===== src/rtl/pe_array_pkg.sv =====
// Shared fixed-point definitions for the PE-array psum path: width derivation,
// saturation limits and the saturating adder used by every accumulator lane.
package pe_array_pkg;

   localparam int unsigned MAX_DATA_W = 32;

   typedef logic signed [MAX_DATA_W:0] wide_t;

   typedef enum logic [1:0] {
      StIdle,
      StRun,
      StFlush
   } acc_state_t;

   typedef struct packed {
      logic                  sat;
      logic [MAX_DATA_W-1:0] sum;
   } sat_res_t;

   function automatic int unsigned data_w(input int unsigned top_bits,
                                          input int unsigned bot_bits);
      return top_bits + bot_bits;
   endfunction

   function automatic wide_t sat_max(input int unsigned w);
      return (wide_t'(1) <<< (w - 1)) - wide_t'(1);
   endfunction

   function automatic wide_t sat_min(input int unsigned w);
      return -(wide_t'(1) <<< (w - 1));
   endfunction

   // Operands arrive sign-extended to MAX_DATA_W; the result is clamped to a w-bit range.
   function automatic sat_res_t sat_add(input logic signed [MAX_DATA_W-1:0] a,
                                        input logic signed [MAX_DATA_W-1:0] b,
                                        input int unsigned                  w);
      wide_t    s;
      wide_t    hi;
      wide_t    lo;
      sat_res_t res;
      s  = {a[MAX_DATA_W-1], a} + {b[MAX_DATA_W-1], b};
      hi = sat_max(w);
      lo = sat_min(w);
      if (s > hi) begin
         res.sat = 1'b1;
         res.sum = hi[MAX_DATA_W-1:0];
      end else if (s < lo) begin
         res.sat = 1'b1;
         res.sum = lo[MAX_DATA_W-1:0];
      end else begin
         res.sat = 1'b0;
         res.sum = s[MAX_DATA_W-1:0];
      end
      return res;
   endfunction

endpackage


===== src/rtl/psum_acc_lane.sv =====
// One psum lane: wrapping index counter, per-index partial-sum buffer, saturating adder
// and the registered final-result output.
module psum_acc_lane
   import pe_array_pkg::*;
#(
   parameter int unsigned G_DATA_W    = 16,
   parameter int unsigned G_OFMAP_LEN = 24
) (
   input  logic                clk,
   input  logic                rst_n,
   input  logic                clear,
   input  logic                run,
   input  logic                ch_first,
   input  logic                ch_last,
   input  logic                relu,
   input  logic                advance,
   input  logic                psum_vld,
   input  logic [G_DATA_W-1:0] psum,
   output logic                wrapped,
   output logic                sat,
   output logic                dropped,
   output logic                out_vld,
   output logic [G_DATA_W-1:0] out
);

   localparam int unsigned IDX_W = (G_OFMAP_LEN > 1) ? $clog2(G_OFMAP_LEN) : 1;
   localparam logic [IDX_W-1:0] LAST_IDX = IDX_W'(G_OFMAP_LEN - 1);

   logic [IDX_W-1:0]    idx_q, idx_d;
   logic                wrapped_q, wrapped_d;
   logic                out_vld_q;
   logic [G_DATA_W-1:0] out_q;
   logic [G_DATA_W-1:0] buf_q [G_OFMAP_LEN];
   logic                beat;
   logic                at_end;
   logic [G_DATA_W-1:0] sum;
   logic [G_DATA_W-1:0] res_d;
   sat_res_t            add_res;

   // A lane that already finished this channel drops beats until the channel advances.
   assign beat    = run & psum_vld & ~wrapped_q;
   assign dropped = run & psum_vld & wrapped_q;
   assign at_end  = (idx_q == LAST_IDX);
   assign wrapped = wrapped_q | (beat & at_end);
   assign out_vld = out_vld_q;
   assign out     = out_q;

   always_comb begin
      add_res   = sat_add(MAX_DATA_W'(signed'(buf_q[idx_q])), MAX_DATA_W'(signed'(psum)),
                          G_DATA_W);
      sum       = ch_first ? psum : add_res.sum[G_DATA_W-1:0];
      res_d     = (relu && sum[G_DATA_W-1]) ? '0 : sum;
      sat       = beat & ~ch_first & add_res.sat;
      idx_d     = idx_q;
      wrapped_d = wrapped_q;
      if (beat) begin
         idx_d = at_end ? '0 : idx_q + IDX_W'(1);
         if (at_end) begin
            wrapped_d = 1'b1;
         end
      end
      if (clear) begin
         idx_d = '0;
      end
      if (clear || advance) begin
         wrapped_d = 1'b0;
      end
   end

   always_ff @(posedge clk or negedge rst_n) begin
      if (!rst_n) begin
         idx_q     <= '0;
         wrapped_q <= 1'b0;
         out_vld_q <= 1'b0;
         out_q     <= '0;
      end else begin
         idx_q     <= idx_d;
         wrapped_q <= wrapped_d;
         out_vld_q <= beat & ch_last;
         if (beat && ch_last) begin
            out_q <= res_d;
         end
      end
   end

   always_ff @(posedge clk) begin
      if (beat && !ch_last) begin
         buf_q[idx_q] <= sum;
      end
   end

endmodule


===== src/rtl/psum_accumulator.sv =====
// Multi-channel psum accumulator: job FSM and channel counter driving one
// psum_acc_lane per PE-array column.
module psum_accumulator
   import pe_array_pkg::*;
#(
   parameter int unsigned G_ARRAY_WIDTH  = 4,
   parameter int unsigned G_TOP_BITS     = 2,
   parameter int unsigned G_BOT_BITS     = 14,
   parameter int unsigned G_OFMAP_LEN    = 24,
   parameter int unsigned G_MAX_CHANNELS = 8,
   localparam int unsigned DATA_W = data_w(G_TOP_BITS, G_BOT_BITS),
   localparam int unsigned CH_W   = $clog2(G_MAX_CHANNELS + 1)
) (
   input  logic                                  clk_i,
   input  logic                                  rst_ni,
   input  logic                                  start_i,
   input  logic [CH_W-1:0]                       num_ch_i,
   input  logic                                  relu_en_i,
   input  logic [G_ARRAY_WIDTH-1:0]              psum_vld_i,
   input  logic [G_ARRAY_WIDTH-1:0][DATA_W-1:0]  psum_i,
   output logic [G_ARRAY_WIDTH-1:0]              out_vld_o,
   output logic [G_ARRAY_WIDTH-1:0][DATA_W-1:0]  out_o,
   output logic                                  busy_o,
   output logic                                  done_o,
   output logic                                  sat_o,
   output logic                                  err_o
);

   acc_state_t             state_q;
   logic [CH_W-1:0]        ch_cnt_q;
   logic [CH_W-1:0]        num_ch_q;
   logic                   relu_q;
   logic                   busy_q;
   logic                   done_q;
   logic                   sat_q;
   logic                   err_q;
   logic [G_ARRAY_WIDTH-1:0] lane_wrapped;
   logic [G_ARRAY_WIDTH-1:0] lane_sat;
   logic [G_ARRAY_WIDTH-1:0] lane_dropped;
   logic                   run;
   logic                   start_ok;
   logic                   start_bad;
   logic                   advance;
   logic                   ch_first;
   logic                   ch_last;

   assign run       = (state_q == StRun);
   assign start_ok  = (state_q == StIdle) & start_i & (num_ch_i != '0) &
                      (32'(num_ch_i) <= G_MAX_CHANNELS);
   assign start_bad = (state_q == StIdle) & start_i & ~start_ok;
   // The final beat of the slowest lane and the channel increment share a cycle.
   assign advance   = run & (&lane_wrapped);
   assign ch_first  = (ch_cnt_q == '0);
   assign ch_last   = (ch_cnt_q == num_ch_q - CH_W'(1));

   assign busy_o = busy_q;
   assign done_o = done_q;
   assign sat_o  = sat_q;
   assign err_o  = err_q;

   always_ff @(posedge clk_i or negedge rst_ni) begin
      if (!rst_ni) begin
         state_q  <= StIdle;
         ch_cnt_q <= '0;
         num_ch_q <= '0;
         relu_q   <= 1'b0;
         busy_q   <= 1'b0;
         done_q   <= 1'b0;
         sat_q    <= 1'b0;
         err_q    <= 1'b0;
      end else begin
         done_q <= 1'b0;
         case (state_q)
            StIdle: begin
               if (start_ok) begin
                  state_q  <= StRun;
                  ch_cnt_q <= '0;
                  num_ch_q <= num_ch_i;
                  relu_q   <= relu_en_i;
                  busy_q   <= 1'b1;
                  sat_q    <= 1'b0;
                  err_q    <= 1'b0;
               end else if (start_bad) begin
                  err_q <= 1'b1;
               end
               if (|psum_vld_i) begin
                  err_q <= 1'b1;
               end
            end
            StRun: begin
               if (|lane_sat) begin
                  sat_q <= 1'b1;
               end
               if (|lane_dropped) begin
                  err_q <= 1'b1;
               end
               if (advance) begin
                  if (ch_last) begin
                     state_q <= StFlush;
                  end else begin
                     ch_cnt_q <= ch_cnt_q + CH_W'(1);
                  end
               end
            end
            StFlush: begin
               if (|psum_vld_i) begin
                  err_q <= 1'b1;
               end
               state_q  <= StIdle;
               ch_cnt_q <= '0;
               busy_q   <= 1'b0;
               done_q   <= 1'b1;
            end
            default: state_q <= StIdle;
         endcase
      end
   end

   for (genvar l = 0; l < G_ARRAY_WIDTH; l++) begin : g_lane
      psum_acc_lane #(
         .G_DATA_W   (DATA_W),
         .G_OFMAP_LEN(G_OFMAP_LEN)
      ) u_lane (
         .clk     (clk_i),
         .rst_n   (rst_ni),
         .clear   (start_ok),
         .run     (run),
         .ch_first(ch_first),
         .ch_last (ch_last),
         .relu    (relu_q),
         .advance (advance),
         .psum_vld(psum_vld_i[l]),
         .psum    (psum_i[l]),
         .wrapped (lane_wrapped[l]),
         .sat     (lane_sat[l]),
         .dropped (lane_dropped[l]),
         .out_vld (out_vld_o[l]),
         .out     (out_o[l])
      );
   end

endmodule


===== config.mk =====
export PLATFORM = ihp-sg13g2
export DESIGN_NAME = psum_accumulator
export DESIGN_NICKNAME = d
export VERILOG_FILES = /design/src/rtl/pe_array_pkg.sv /design/src/rtl/psum_acc_lane.sv /design/src/rtl/psum_accumulator.sv
export SDC_FILE = /design/constraint.sdc
export NUM_CORES = 2
export LEC_CHECK = 0
export BUFFER_PORTS_ARGS = -buffer_cell sg13g2_buf_2
export CORE_MARGIN = 24
export CORE_UTILIZATION = 56
export CTS_CLUSTER_SIZE = 6
export DETAILED_ROUTE_END_ITERATION = 10
export PLACE_DENSITY = 0.81
export SYNTH_ARGS = -nofsm -noshare
export SYNTH_HDL_FRONTEND = slang
export SYNTH_SLANG_ARGS = --single-unit

===== constraint.sdc =====
create_clock -name clk_i -period 3.15 [get_ports clk_i]
set_input_delay 0.63 -clock clk_i [delete_from_list [all_inputs] [get_ports clk_i]]
set_output_delay 0.63 -clock clk_i [all_outputs]
set_load 0.005 [all_outputs]

==> metrics.txt <==
yosys warns 1; first drt pass iteration count 6; Max transition margin 72.12%; FP Rows 135; R2R depth 24; status finished, violations left; Clock Tree Buf Depth 4; GRT overflow 0; synthesized area 148,800 µm²; largest net degree at the start of global routing 17; Routed Antenna Nets 0; Tot GR Track Use 14.32%; Worst-path clk slew 20 ps; Period Utilization, post-route 114.5%; well-tap cell count 0; Yosys top cell area share 54.11%; Pins Over Slew Limit 0; height of the die 563.4 µm; Hold WC Path Type flop to flop; cell taking the most area after synthesis dfrbpq_1; dpl cells 9,961; Post-synth top flop dfrbpq_1; synth unique cells 41; #FFs+latches synth 1,643; top cells by count, synth dfrbpq_1 (1,643), nand2_1 (1,108), o21ai_1 (927), nor2_1 (833), a21oi_1 (697); r2r endpoint g_lane[1].u_lane.buf_q[16][15]$_DFFE_PP_; vias in the first global route 68,780; Final Critical Period 3607 ps; TritonCTS clock tree done; startpoint types flop; minimum setup slack among reg-to-reg paths -460 ps; DP HPWL 245,000 µm; CTS Buf Count 355; fin cells 10,550; Final Skew 19.49 ps; hold_buf cts 0; synthesis-to-layout area growth 27.14%; final setup vio count 1,515; CTS Root Cell buf_16; pins over their fanout limit 1; share of layout cells above drive strength 1 14.01%; Remaining DRCs 0; pwr/cell area 573.4 nW/µm²; Die Area 317,400 µm²; hold_ws 280.7 ps; failing checks max-fanout violations, negative setup slack; Slew @ Worst Pin 699.1 ps; initial antenna violation count 6; VDD IR max 27.41 mV; Final Hold Viols 0; GP Congestion 0.5242; first-pass GRT wire length 542,000 µm; Critical Path Sink Type flop; Worst-Skew Late Latency 460 ps; top post-synthesis cells by area dfrbpq_1 (54%), mux4_1 (9.1%), o21ai_1 (5.7%); routed length per instance 35.79 µm; Fin Setup TNS -311,690 ps; clock sink count 1,643; P_leak 6468 nW; DR iter-0 viols 6,843; setup ws final -456.7 ps; hold path start g_lane[0].u_lane.buf_q[6][15]$_DFFE_PP_; fmax 0.2773 GHz; I/O Buffers 147; R2R Path Start g_lane[1].u_lane.idx_q[0]$_DFFE_PN0P_; critical setup path kind flop to flop; post-synthesis sequential area ratio 54.11%; WHS Endpoint g_lane[0].u_lane.buf_q[6][15]$_DFFE_PP_; Detailed Route WL 377,600 µm; Critical Path RT 3460 ps; core area 262,800 µm²; H-tree depth 6; total power 108.5 mW; CP max FO 7; Top-Level Pins 148; RSZ-0062 raised after global routing true; Die X 563.4 µm; Post-Syn Area per Cell 19.17 µm²; initial core utilization 56.60%; Max-cap violations 0; Net count, final 10,580; vias per inst 6.853; WHS Path Cells 2; count leader, synth dfrbpq_1; Synth Instances 7,761; crit path DAT 3920 ps; vias 72,300
[power breakdown]
group	switching (mW)	internal (mW)
Combinational	19.1	18.3
Sequential	3.79	40.9
Clock	7.89	18.5
Total	30.8	77.7
[metrics by stage]
stage / worst slack, ps / utilization (%) / instance area (µm²)
finish: -456.7 / 71.97 / 189100
global route: -635.2 / 71.96 / 189100
CTS: -271.5 / 71.35 / 187500
detailed placement: -379.6 / 63.21 / 166100
global placement: -273.3 / 63.21 / 166100
floorplan: 27.00 / - / 159900
[cells by family after synthesis]
kind of cell / Yosys count / share of synthesized area, %
AOI/OAI and AO/OA: 1966 / 12.92
xor gates and xnor gates: 55 / 0.5367
buffers and inverters: 1077 / 7.958
DFF: 1643 / 54.11
muxes: 542 / 11.37
other: 1 / 0.004879
and+or+nand+nor: 2477 / 13.10
[sequential cells by signal, indices dropped and copies added (netlist names), 2 cells and up]
name,cells
g_lane.u_lane.buf_q,1536
g_lane.u_lane.out,64
g_lane.u_lane.idx_q,20
ch_cnt_q,4
g_lane.u_lane.out_vld,4
g_lane.u_lane.wrapped_q,4
num_ch_q,4
state_q,2
[cell type report]
type,count,area [µm²]
clock buffers,401,18190
clock inverters,1,5.443
multi-input cells,5040,57220
fillers,9805,73680
diodes,3,16.33
repair buffers,1820,21460
flip-flops and latches,1643,80500
inverters,106,600.6
tie cells,1536,11150
[cell usage in the layout (no fill, tap or decap), types with 13 or more instances in the layout]
cell type / n
buf_16: 470
buf_1: 1006
dfrbpq_1: 1635
xnor2_1: 39
nor3_1: 58
nand2_1: 1098
a21oi_1: 605
buf_8: 254
a21o_1: 65
tiehi: 1536
nand3_1: 142
inv_1: 100
nor3_2: 13
and2_1: 94
o21ai_1: 927
nand4_1: 21
buf_2: 383
nand2b_1: 49
nor2_1: 830
nor2b_1: 22
or2_1: 15
a21oi_2: 165
and3_1: 17
mux4_1: 355
xor2_1: 16
a22oi_1: 99
a221oi_1: 105
mux2_1: 183
nor4_2: 19
buf_4: 108
nor4_1: 14
and4_1: 15
[worst max path at each step]
stage	startpoint	to	slack (ps)	cells past startpoint
6_report	g_lane[1].u_lane.idx_q[0]$_DFFE_PN0P_	g_lane[1].u_lane.buf_q[16][15]$_DFFE_PP_	-460	24
5_1_grt	g_lane[1].u_lane.idx_q[0]$_DFFE_PN0P_	g_lane[1].u_lane.buf_q[11][15]$_DFFE_PP_	-640	24
4_1_cts	g_lane[0].u_lane.idx_q[0]$_DFFE_PN0P_	g_lane[0].u_lane.buf_q[1][0]$_DFFE_PP_	-270	21
3_5_place_dp	g_lane[2].u_lane.idx_q[1]$_DFFE_PN0P_	g_lane[2].u_lane.buf_q[3][6]$_DFFE_PP_	-380	22
3_3_place_gp	g_lane[0].u_lane.idx_q[1]$_DFFE_PN0P_	g_lane[0].u_lane.buf_q[20][14]$_DFFE_PP_	-270	23
2_1_floorplan	g_lane[0].u_lane.idx_q[0]$_DFFE_PN0P_	g_lane[0].u_lane.buf_q[0][11]$_DFFE_PP_	30	26
[routing by layer]
layer | vias up | part of all wire [%] | routed length, µm | track usage (%)
Metal4 | 128 | 12 | 43780 | 2.555
Metal1 | 32560 | - | - | -
Metal3 | 5108 | 38 | 143200 | 19.72
Metal2 | 34510 | 50 | 189700 | 36.89
Metal5 | - | 0.22 | 819 | 0
[repair_timing]
| item | 4_1_cts | 5_1_grt |
|---|---|---|
| setup buffers | 116 | 78 |
| resized for setup | 285 | 122 |
| endpoints found under the setup margin | 1576 | 1601 |
| pin swaps | 168 | 100 |
[critical path: stages (launching register included)]
cell	delay [ps]
dfrbpq_2	220
buf_8	100
buf_8	70
mux4_1	220
nand3_1	160
and4_2	190
a21oi_2	130
buf_2	120
nor4_2	40
a221oi_1	240
buf_1	160
nand3_1	80
o21ai_1	110
buf_2	120
nand3_1	90
and4_1	110
a221oi_1	220
a21oi_2	170
buf_2	130
o21ai_1	150
buf_2	140
buf_2	100
buf_4	140
buf_2	140
o21ai_1	90
Power figures use the tool's default switching activity.
